## src/rtl/seven_seg_scan_driver_if.sv

```systemverilog
// Display bus for seven_seg_scan_driver: BCD capture strobe/data in, segment/anode drive out.
`timescale 1ns/1ps
interface seven_seg_scan_driver_if;
  logic        load;
  logic [15:0] bcd_in;
  logic [6:0]  seg;
  logic [3:0]  an;
  logic [1:0]  digit_sel;
  logic        bad_digit;

  modport master (output load, output bcd_in,
                  input seg, input an, input digit_sel, input bad_digit);
  modport slave  (input load, input bcd_in,
                  output seg, output an, output digit_sel, output bad_digit);
endinterface

```

## src/rtl/seven_seg_scan_driver.sv

```systemverilog
// Four-digit multiplexed 7-segment driver with one-cycle anode blanking on every digit change.
// Optional build macro LEADING_ZERO_BLANK_EN suppresses leading zeros on digits 3..1.
`timescale 1ns/1ps
module seven_seg_scan_driver #(
  parameter int unsigned SCAN_DIV       = 50000,
  parameter bit          SEG_ACTIVE_LOW = 1'b1,
  parameter bit          AN_ACTIVE_LOW  = 1'b1
) (
  input  logic                    clk,
  input  logic                    reset,
  seven_seg_scan_driver_if.slave  bus
);

  localparam int unsigned    PW      = (SCAN_DIV > 1) ? $clog2(SCAN_DIV) : 1;
  localparam logic [PW-1:0]  PMAX    = PW'(SCAN_DIV - 1);
  localparam logic [6:0]     SEG_OFF = SEG_ACTIVE_LOW ? 7'h7F : 7'h00;
  localparam logic [3:0]     AN_OFF  = AN_ACTIVE_LOW ? 4'hF : 4'h0;

  function automatic logic [6:0] decode(input logic [3:0] d);
    logic [6:0] s;
    case (d)
      4'd0:    s = 7'h3F;
      4'd1:    s = 7'h06;
      4'd2:    s = 7'h5B;
      4'd3:    s = 7'h4F;
      4'd4:    s = 7'h66;
      4'd5:    s = 7'h6D;
      4'd6:    s = 7'h7D;
      4'd7:    s = 7'h07;
      4'd8:    s = 7'h7F;
      4'd9:    s = 7'h6F;
      default: s = 7'h40;
    endcase
    return s;
  endfunction

  function automatic logic any_bad(input logic [15:0] v);
    return (v[3:0] > 4'd9) || (v[7:4] > 4'd9) || (v[11:8] > 4'd9) || (v[15:12] > 4'd9);
  endfunction

  logic [PW-1:0] presc_q, presc_d;
  logic [1:0]    idx_q, idx_d;
  logic [15:0]   digits_q, digits_d;
  logic          bad_q, bad_d;
  logic [6:0]    seg_q, seg_d;
  logic [3:0]    an_q, an_d;
  logic [1:0]    sel_q, sel_d;
  logic          tick_s;
  logic          lz_s;
  logic [3:0]    nib_s;
  logic [6:0]    seg_hi_s;
  logic [3:0]    an_hi_s;

  // Scan timing, digit latch and next output image; outputs track the post-edge index/latch.
  always_comb begin
    tick_s   = (presc_q == PMAX);
    presc_d  = tick_s ? {PW{1'b0}} : presc_q + PW'(1);
    idx_d    = tick_s ? idx_q + 2'd1 : idx_q;
    digits_d = digits_q;
    bad_d    = bad_q;
    if (bus.load) begin
      digits_d = bus.bcd_in;
      bad_d    = any_bad(bus.bcd_in);
    end else begin
      digits_d = digits_q;
      bad_d    = bad_q;
    end

    nib_s = 4'd0;
    lz_s  = 1'b0;
    case (idx_d)
      2'd0:    nib_s = digits_d[3:0];
      2'd1:    nib_s = digits_d[7:4];
      2'd2:    nib_s = digits_d[11:8];
      2'd3:    nib_s = digits_d[15:12];
      default: nib_s = 4'd0;
    endcase
`ifdef LEADING_ZERO_BLANK_EN
    // A dash nibble is non-zero, so it stops blanking of the digits below it.
    case (idx_d)
      2'd3:    lz_s = (digits_d[15:12] == 4'd0);
      2'd2:    lz_s = (digits_d[15:8]  == 8'd0);
      2'd1:    lz_s = (digits_d[15:4]  == 12'd0);
      default: lz_s = 1'b0;
    endcase
`else
    lz_s = 1'b0;
`endif
    seg_hi_s = lz_s ? 7'h00 : decode(nib_s);
    an_hi_s  = tick_s ? 4'h0 : (4'b0001 << idx_d);
    seg_d    = SEG_ACTIVE_LOW ? ~seg_hi_s : seg_hi_s;
    an_d     = AN_ACTIVE_LOW ? ~an_hi_s : an_hi_s;
    sel_d    = idx_d;
  end

  // State and output registers.
  always_ff @(posedge clk or negedge reset) begin
    if (!reset) begin
      presc_q  <= {PW{1'b0}};
      idx_q    <= 2'd0;
      digits_q <= 16'h0000;
      bad_q    <= 1'b0;
      seg_q    <= SEG_OFF;
      an_q     <= AN_OFF;
      sel_q    <= 2'd0;
    end else begin
      presc_q  <= presc_d;
      idx_q    <= idx_d;
      digits_q <= digits_d;
      bad_q    <= bad_d;
      seg_q    <= seg_d;
      an_q     <= an_d;
      sel_q    <= sel_d;
    end
  end

  assign bus.seg       = seg_q;
  assign bus.an        = an_q;
  assign bus.digit_sel = sel_q;
  assign bus.bad_digit = bad_q;

endmodule

```

## src/flat_wrapper.sv

```systemverilog
// flat-port wrapper written by rule: the top's interface ports become plain ports
module seven_seg_scan_driver_flat 
#(
  parameter int unsigned SCAN_DIV       = 50000,
  parameter bit          SEG_ACTIVE_LOW = 1'b1,
  parameter bit          AN_ACTIVE_LOW  = 1'b1
)
  (clk, reset, bus_load, bus_bcd_in, bus_seg, bus_an, bus_digit_sel, bus_bad_digit);
  seven_seg_scan_driver_if bus_i ();
  input  logic clk;
  input  logic reset;
  input wire logic [$bits(bus_i.load)-1:0] bus_load;
  input wire logic [$bits(bus_i.bcd_in)-1:0] bus_bcd_in;
  output wire logic [$bits(bus_i.seg)-1:0] bus_seg;
  output wire logic [$bits(bus_i.an)-1:0] bus_an;
  output wire logic [$bits(bus_i.digit_sel)-1:0] bus_digit_sel;
  output wire logic [$bits(bus_i.bad_digit)-1:0] bus_bad_digit;
  assign bus_i.load = bus_load;
  assign bus_i.bcd_in = bus_bcd_in;
  assign bus_seg = bus_i.seg;
  assign bus_an = bus_i.an;
  assign bus_digit_sel = bus_i.digit_sel;
  assign bus_bad_digit = bus_i.bad_digit;
  seven_seg_scan_driver #(.SCAN_DIV(SCAN_DIV), .SEG_ACTIVE_LOW(SEG_ACTIVE_LOW), .AN_ACTIVE_LOW(AN_ACTIVE_LOW)) u_core (.clk(clk), .reset(reset), .bus(bus_i));
endmodule
```

## config.mk

```make
export PLATFORM = asap7
export DESIGN_NAME = seven_seg_scan_driver_flat
export DESIGN_NICKNAME = d
export VERILOG_FILES = /design/src/rtl/seven_seg_scan_driver_if.sv /design/src/rtl/seven_seg_scan_driver.sv /design/src/flat_wrapper.sv
export SDC_FILE = /design/constraint.sdc
export NUM_CORES = 1
export LEC_CHECK = 0
export BUFFER_PORTS_ARGS = -buffer_cell BUFx2_ASAP7_75t_R
export CAP_MARGIN = 5
export CORE_ASPECT_RATIO = 0.75
export CORE_UTILIZATION = 52
export CORNER = BC
export DETAILED_ROUTE_END_ITERATION = 12
export PLACE_DENSITY = 0.77
export RECOVER_POWER = 100
export SLEW_MARGIN = 10
export SYNTH_ARGS = -nofsm -noshare
export SYNTH_HDL_FRONTEND = slang
export SYNTH_SLANG_ARGS = --single-unit
```

## constraint.sdc

```tcl
# times in ps, capacitances in fF
create_clock -name clk -period 280 [get_ports clk]
set_input_delay 28 -clock clk [delete_from_list [all_inputs] [get_ports clk]]
set_output_delay 28 -clock clk [all_outputs]
set_load 2 [all_outputs]
```

== Word-level counts from Yosys, hierarchy flattened ==
Memory sizes are Yosys's and may differ from the RTL's.
Cells that the tools add are included.

* Bits in registers: 46
* Bits in read-only memories: 112
* Input bits: 19
* Output and inout bits: 14
* Word-level logic and storage cells: 29
* Memories: 1

{| class="wikitable"
|+ Memories
! name !! words !! bits a word !! read ports !! clocked after memory_dff !! write ports !! line !! text
|-
| (name not given) || 16 || 7 || 1 || 0 || 0 || seven_seg_scan_driver.sv:21 || <nowiki>case (d)</nowiki>
|}

* $add $sub $neg: 2
* $lt $le $gt $ge: 4
* Equality and inequality tests: 4
* Shifts and indexed selects: 1
* Muxes and demuxes: 5
* Bitwise logic cells: 2
* Reduce and logical (&&, ||, !) cells: 4

{| class="wikitable"
|+ Operators by type and width
! kind !! count
|-
| two-way mux 16 bit || 2
|-
| adder 16 x 1 -> 16 bit (second input constant) || 1
|-
| equality test 16 bit (second input constant) || 1
|-
| > comparator 4 bit (second input constant) || 4
|-
| case mux 4 bit (4 select lines) || 1
|-
| NOT 7 bit || 1
|-
| equality test 2 bit (second input constant) || 2
|-
| two-way mux 4 bit || 1
|-
| NOT 4 bit || 1
|-
| left shift 1 x 2 -> 4 bit (first input constant) || 1
|-
| logical OR 1 bit || 3
|-
| adder 2 x 1 -> 2 bit (second input constant) || 1
|-
| equality test 2 x 1 -> 1 bit (second input constant) || 1
|-
| zero test 2 bit || 1
|-
| two-way mux 2 bit || 1
|}

== Logic depth before layout (Yosys ltp) ==
Gate-level depths: netlist (run 1).
An unclocked memory read counts as a cell.

* Depth in word-level cells: 6
* Depth in mapped cells: 9
* Mapped depth without buffers: 8

== Least setup slack after synthesis (run 1) ==
OpenSTA, ideal clock, no wires.

* Path kind: register to register
* Start point: register u_core.presc_q[0]
* End point: register u_core.presc_q[15]
* Library setup time: 14.6 ps
* Arrival time: 262.9 ps
* Data required time: 265.4 ps
* Path slack: 2.5 ps
* Stages on the path, launching flop included: 9
* Path buffers: 0
* Period minus slack after synthesis: 277.5 ps
* Cell sequence: DFFASRHQNx1 OR4x2 OR5x1 OR2x2 OR3x2 OR3x2 OR3x2 XNOR2x1 AND2x4

* Cells in the longest elaborated chain, start to end: 2
* Elaborated cells on any way between the ends: 3
* Those cells by class: add/sub: 1; eq/ne: 1; mux: 1

{| class="wikitable"
|+ Ends and longest elaborated chain
! item !! line !! text
|-
| start: declaration || seven_seg_scan_driver.sv:41 || <nowiki>logic [PW-1:0] presc_q, presc_d;</nowiki>
|-
| start signal: assignment || seven_seg_scan_driver.sv:99 || <nowiki>presc_q <= {PW{1'b0}};</nowiki>
|-
| start signal: assignment || seven_seg_scan_driver.sv:107 || <nowiki>presc_q <= presc_d;</nowiki>
|-
| adder 16 x 1 -> 16 bit / equality test 16 bit (equally long branches) || seven_seg_scan_driver.sv:57, seven_seg_scan_driver.sv:56 ||
|-
| two-way mux 16 bit (*) || seven_seg_scan_driver.sv:57 || <nowiki>presc_d = tick_s ? {PW{1'b0}} : presc_q + PW'(1);</nowiki>
|-
| via u_core.presc_d[15] || seven_seg_scan_driver.sv:41 ||
|}

The timed path passes the listed nets; every way through them passes the cells marked *.
A chain may end at the register's enable or synchronous reset.

== Worst setup path in the final report (run 1) ==
* Start point: register u_core.presc_q[3]
* End point: register u_core.presc_q[15]

Same word-level chain as after synthesis.

==> flow_metrics.tcl, run 1 <==
set metrics [dict create \
    status "finished, final reports clean" \
    ir_worst_vdd_mv 3.21 \
    place_congestion 0.554 \
    fmax_mhz 3650 \
    final_nets 350 \
    setup_tns_ps 0 \
    min_path_type "in2reg" \
    drcViolationCount 0 \
    synth_cells 227 \
    overflow 0 \
    maxCapViolations 0 \
    worstMarginPinSlew_ps 104 \
    syn_area_um2 34.4 \
    yosys.area.top_type "DFFASRHQNx1" \
    syn_to_final_growth_pct 23.7 \
    r2r_slack_ps 6 \
    crit_end "u_core.presc_q[15]$_DFF_PN0_" \
    placed_cell_area_um2 40.8 \
    worstSetupPathType "reg2reg" \
    final_cells 381 \
    root_buffer "BUFx2" \
    antenna_left 0 \
    track_usage_pct 7.33 \
    avgRoutedWirePerCell_um 1.54 \
    dp.cells 359 \
    layout_commonest_cell "BUFx2" \
    relSlewSlack_pct 67.6 \
    path_clk_slew_ps 29 \
    fp-row-count 25 \
    vias 2361 \
    ys_seq_elements 46 \
    rr_worst_depth 8 \
    post-route-period-util_pct 97.8 \
    htreeDepth 2 \
    synth.yosys.seq_area_share_pct 50.6 \
    maxSlewViolCount 0 \
    via_per_inst 6.20 \
    yosysWarnings 1 \
    critPathLaunchType "flop" \
    layout-drive-gt1-share_pct 38.1 \
    grt_pass1_vias 2050 \
    worstHoldPathCells 2 \
    cp_max_fo 6 \
    power_leakage_uw 0.0220 \
    n_antenna_cell 0 \
    clock_latency_ps 40 \
    clock_path_buffers 2 \
    regToRegStartpoint "u_core.presc_q[3]$_DFF_PN0_" \
    core_um2 63.1 \
    cp-end-kind "flop" \
    synth.distinct_cells 29 \
    die_area_um2 103 \
    crit_arrival_ps 302 \
    grt_pass1_wl_um 948 \
    layout_common_cells "BUFx2, DFFASRHQNx1, TIEHIx1" \
    rsz0062_at_grt "no" \
    numCtsBuffers 5 \
    utilization_pct 67.5 \
    initialDrtViolationCount 84 \
    io-pin-count 33 \
    final_area_um2 42.6 \
    finalSetupViolCount 0 \
    r2r_end "u_core.presc_q[15]$_DFF_PN0_" \
    avgSynthCellArea_um2 0.152 \
    synth_area_leaders "DFFASRHQNx1, OA21x2, NAND2x1" \
    port_buffers 32 \
    hpwl_um 449 \
    critPathRequiredTime_ps 308 \
    power_density_nw_per_um2 10300 \
    ctsResizeCount 0 \
    finalHoldViolations 0 \
    startpoint "u_core.presc_q[3]$_DFF_PN0_" \
    cts_tree "built" \
    drt_wl_total_um 585 \
    die_x_um 11.4 \
    initial_utilization_pct 54.6 \
    die_h_um 9.05 \
    grt_max_degree 33 \
    clock_sinks 46 \
    layout_min_cycle_time_ps 274 \
    finClkSkew_ps 3.42 \
    synth_top_area_share_pct 50.6 \
    drtPass1Iterations 4 \
]
sequential cells by signal, summed over array words and instances (netlist names):
signal / cells
u_core.idx_q: 2
u_core.bus.bad_digit: 1
u_core.bus.an: 4
u_core.digits_q: 16
u_core.bus.seg: 7
u_core.presc_q: 16
synthesized netlist by cell type, drive strengths merged:
cell type,count
OAI21,4
OR3,10
NAND3,1
NAND2,19
OR2,5
XNOR2,6
OA211,2
AO21,13
TIEHI,1
OR5,2
AO221,10
OR4,5
INV,30
NOR3,1
NOR2,6
AND4,5
AO22,2
AND3,9
OA21,23
BUF,6
XOR2,5
AOI22,1
DFFASRHQN,46
AND2,15
worst max-delay path, stage by stage, from the launching register on:
cell and delay (ps):
DFFASRHQNx1 46, OR4x2 39, OR5x1 38, OR2x2 21, OR3x2 30, OR3x2 31, OR3x2 28, XNOR2x1 11
AND2x4 15
per-layer routing:
layer / wire length (um) / global-route usage (%)
M4: 81 / 3.23
M2: 224 / 18.2
M6: 0 / 0
M3: 261 / 12.3
M7: 0 / 0
M5: 17 / 2.51
power by group:
part	switching (uW)	total, uW	leakage [uW]	internal, uW
registers	4.80	204	0.00532	199
logic	44.5	84.6	0.0160	40.1
clock network	76.2	149	0.000674	72.8
timing repair:
item,in CTS,in global routing
endpoints found under the setup margin,0,1
setup buffers,0,4
hold buffers,3,8
endpoints found under the hold margin,6,9
logic make-up (layout without fill, tap and decap cells):
group	count (synthesis)	in the layout	share of synthesized area [%]
and+or+nand+nor	78	78	21.4
other	1	46	0.127
AOI/OAI and AO/OA	55	55	17.6
xor gates and xnor gates	11	11	5.17
DFF	46	46	50.6
buffers and inverters	36	95	5.08
how the worst min path moves through the flow:
stage | start | to | slack [ps]
after detailed placement | reset | u_core.digits_q[15]$_DFF_PN0_ | 39
final | bus_bcd_in[9] | u_core.digits_q[9]$_DFF_PN0_ | 2
after global placement | reset | u_core.digits_q[15]$_DFF_PN0_ | 36
after global routing | bus_bcd_in[3] | u_core.digits_q[3]$_DFF_PN0_ | 0.02
after floorplan | reset | u_core.bus.an[0]$_DFF_PN1_ | 2
after CTS | bus_bcd_in[4] | u_core.digits_q[4]$_DFF_PN0_ | 0.3
cell type report:
| cell class | count | area (um^2) |
|---|---|---|
| fill | 350 | 20.5 |
| inverter | 30 | 1.31 |
| sequential | 46 | 17.4 |
| clock buffer | 7 | 0.831 |
| timing repair buffer | 58 | 4.33 |
| tap | 50 | 1.46 |
| multi-input combinational | 144 | 15.2 |
| tie | 46 | 2.01 |
per-stage QoR:
stage                     hold slack, ps  total power, uW  setup slack, ps
after CTS                          0.333              438             2.92
after global placement              36.4              291             11.0
after global routing              0.0198              451             1.59
final                               1.56              437             6.09
after detailed placement            38.6              292             8.31
after floorplan                     2.21              267             2.50
Note: power is estimated with default switching activity, not from simulation.
==> run 2: changes to the inputs <==
- BUFFER_PORTS_ARGS: -buffer_cell BUFx2_ASAP7_75t_R -> unset
- CORE_UTILIZATION: 52 -> 56
- DONT_BUFFER_PORTS: unset -> 1
- SETUP_SLACK_MARGIN: unset -> 10.0
==> run 2 against run 1 <==
  * Register-to-register slack improved by 9 ps
  * Highest routed layer unchanged
  * Clock skew barely moved
  * Sequential share of layout area rose by 1.5 points
  * Setup slack improved by 9.1 ps
  * Non-clock buffer count decreased by 15
  * Cell area fell by 3.5%
  * Clock power decreased by 30%
  * Global-route usage is 0.34 points higher
==> flow_metrics.tcl, run 2 (same netlist as run 1, synthesis figures left out) <==
set metrics [dict create \
    routed-wl-m3_um 257 \
    drtPass1Iterations 4 \
    regToRegStartpoint "u_core.presc_q[0]$_DFF_PN0_" \
    clock_latency_ps 40 \
    relSlewSlack_pct 49.4 \
    drcViolationCount 0 \
    r2r_slack_ps 15 \
    finClkSkew_ps 3.43 \
    numCtsBuffers 5 \
    htreeDepth 2 \
    ir_worst_vdd_mv 2.93 \
    clock_sinks 46 \
    cp-end-kind "flop" \
    layout-drive-gt1-share_pct 34.8 \
    r2r_end "u_core.presc_q[15]$_DFF_PN0_" \
    startpoint "u_core.presc_q[0]$_DFF_PN0_" \
    rsz0062_at_grt "no" \
    maxSlewViolCount 0 \
    place_congestion 0.513 \
    power_leakage_uw 0.0206 \
    cts_tree "built" \
    track_usage_pct 7.67 \
    root_buffer "BUFx2" \
    post-route-period-util_pct 94.6 \
    final_cells 364 \
    initialDrtViolationCount 34 \
    fill_cells 314 \
    overflow 0 \
    crit_end "u_core.presc_q[15]$_DFF_PN0_" \
    io-pin-count 33 \
    n_antenna_cell 0 \
    final_nets 335 \
    die_x_um 11.1 \
    syn_to_final_growth_pct 19.3 \
    critPathLaunchType "flop" \
    core_um2 58.4 \
    hpwl_um 426 \
    cp_max_fo 5 \
    layout_min_cycle_time_ps 265 \
    fin_ws_ps 15.2 \
    maxCapViolations 0 \
    min_path_type "in2reg" \
    finalSetupViolCount 0 \
    status "finished, final reports clean" \
    ctsResizeCount 0 \
    drt_wl_total_um 574 \
    finalHoldViolations 0 \
    clock_path_buffers 2 \
    crit_arrival_ps 293 \
    dpl_worst_slack_ps 12.8 \
    wl_m2_um 217 \
    vias 2348 \
    die_h_um 8.79 \
    dp.cells 323 \
    rr_worst_depth 8 \
    antenna_left 0 \
    fmax_mhz 3780 \
    avgRoutedWirePerCell_um 1.58 \
    die_area_um2 97.2 \
    via_per_inst 6.45 \
    initial_utilization_pct 58.9 \
    critPathRequiredTime_ps 308 \
    fp-row-count 24 \
    worstSetupPathType "reg2reg" \
    path_clk_slew_ps 28 \
    layout_common_cells "DFFASRHQNx1, TIEHIx1, BUFx2" \
    wl_m4_um 78 \
    worstMarginPinSlew_ps 162 \
    port_buffers 0 \
    setup_tns_ps 0 \
    power_density_nw_per_um2 9390 \
    grt_max_degree 47 \
    grt_pass1_wl_um 959 \
    grt_pass1_vias 2065 \
]
run 2: routing by layer:
layer | track usage [%] | part of all wire [%] | vias to the layer above
M1 | - | - | 900
M2 | 19.1 | 38 | 1251
M3 | 13.6 | 45 | 173
M4 | 2.78 | 14 | 24
M5 | 2.49 | 3.7 | 0
M6 | 0 | 0 | 0
M7 | 0 | 0 | -
run 2: how the worst min path moves through the flow:
| stage | start | end | slack (ps) | cells after the start |
|---|---|---|---|---|
| 2_1_floorplan | reset | u_core.bus.an[0]$_DFF_PN1_ | 2 | 0 |
| 3_3_place_gp | reset | u_core.bus.bad_digit$_DFFE_PN0P_ | 12 | 0 |
| 3_5_place_dp | reset | u_core.bus.bad_digit$_DFFE_PN0P_ | 12 | 0 |
| 4_1_cts | bus_bcd_in[15] | u_core.digits_q[15]$_DFF_PN0_ | 0.1 | 2 |
| 5_1_grt | bus_bcd_in[9] | u_core.digits_q[9]$_DFF_PN0_ | 0.06 | 2 |
| 6_report | bus_bcd_in[8] | u_core.digits_q[8]$_DFF_PN0_ | 1 | 2 |
run 2: where the power goes:
group | total (uW) | leakage [uW] | switching, uW | internal [uW]
Combinational | 76.7 | 0.0150 | 42.1 | 34.6
Sequential | 204 | 0.00532 | 4.78 | 199
Clock | 105 | 0.000304 | 71.8 | 33.3
run 2: area by class of cell:
class | count | area (um^2) | share of cell area [%]
flip-flops and latches | 46 | 17.4 | 42.4
multi-input cells | 144 | 15.2 | 37.0
repair buffers | 43 | 3.22 | 7.84
tie cells | 46 | 2.01 | 4.90
well taps | 48 | 1.40 | 3.41
inverters | 30 | 1.31 | 3.19
clock buffers | 7 | 0.510 | 1.24
run 2: critical path, cell delays in order (launching register included):
cell	delay (ps)
DFFASRHQNx1	46
OR4x2	38
OR5x1	36
OR2x2	22
OR3x1	28
OR3x2	28
OR3x2	27
XNOR2x1	11
AND2x4	15
run 2: per-stage QoR:
stage	util [%]	cell area [um^2]	hold slack, ps	power [uW]
floorplan	-	36.4	2.21	267
global placement	65.3	38.2	11.9	271
detailed placement	65.3	38.2	11.8	272
CTS	68.6	40.1	0.126	384
global route	70.3	41.1	0.0577	399
finish	70.3	41.1	1.13	386
run 2: what timing repair did:
item	4_1_cts	5_1_grt
setup endpoints to repair	1	3
hold endpoints to repair	63	9
setup buffers	1	6
pin swaps	0	3
hold buffers	18	9
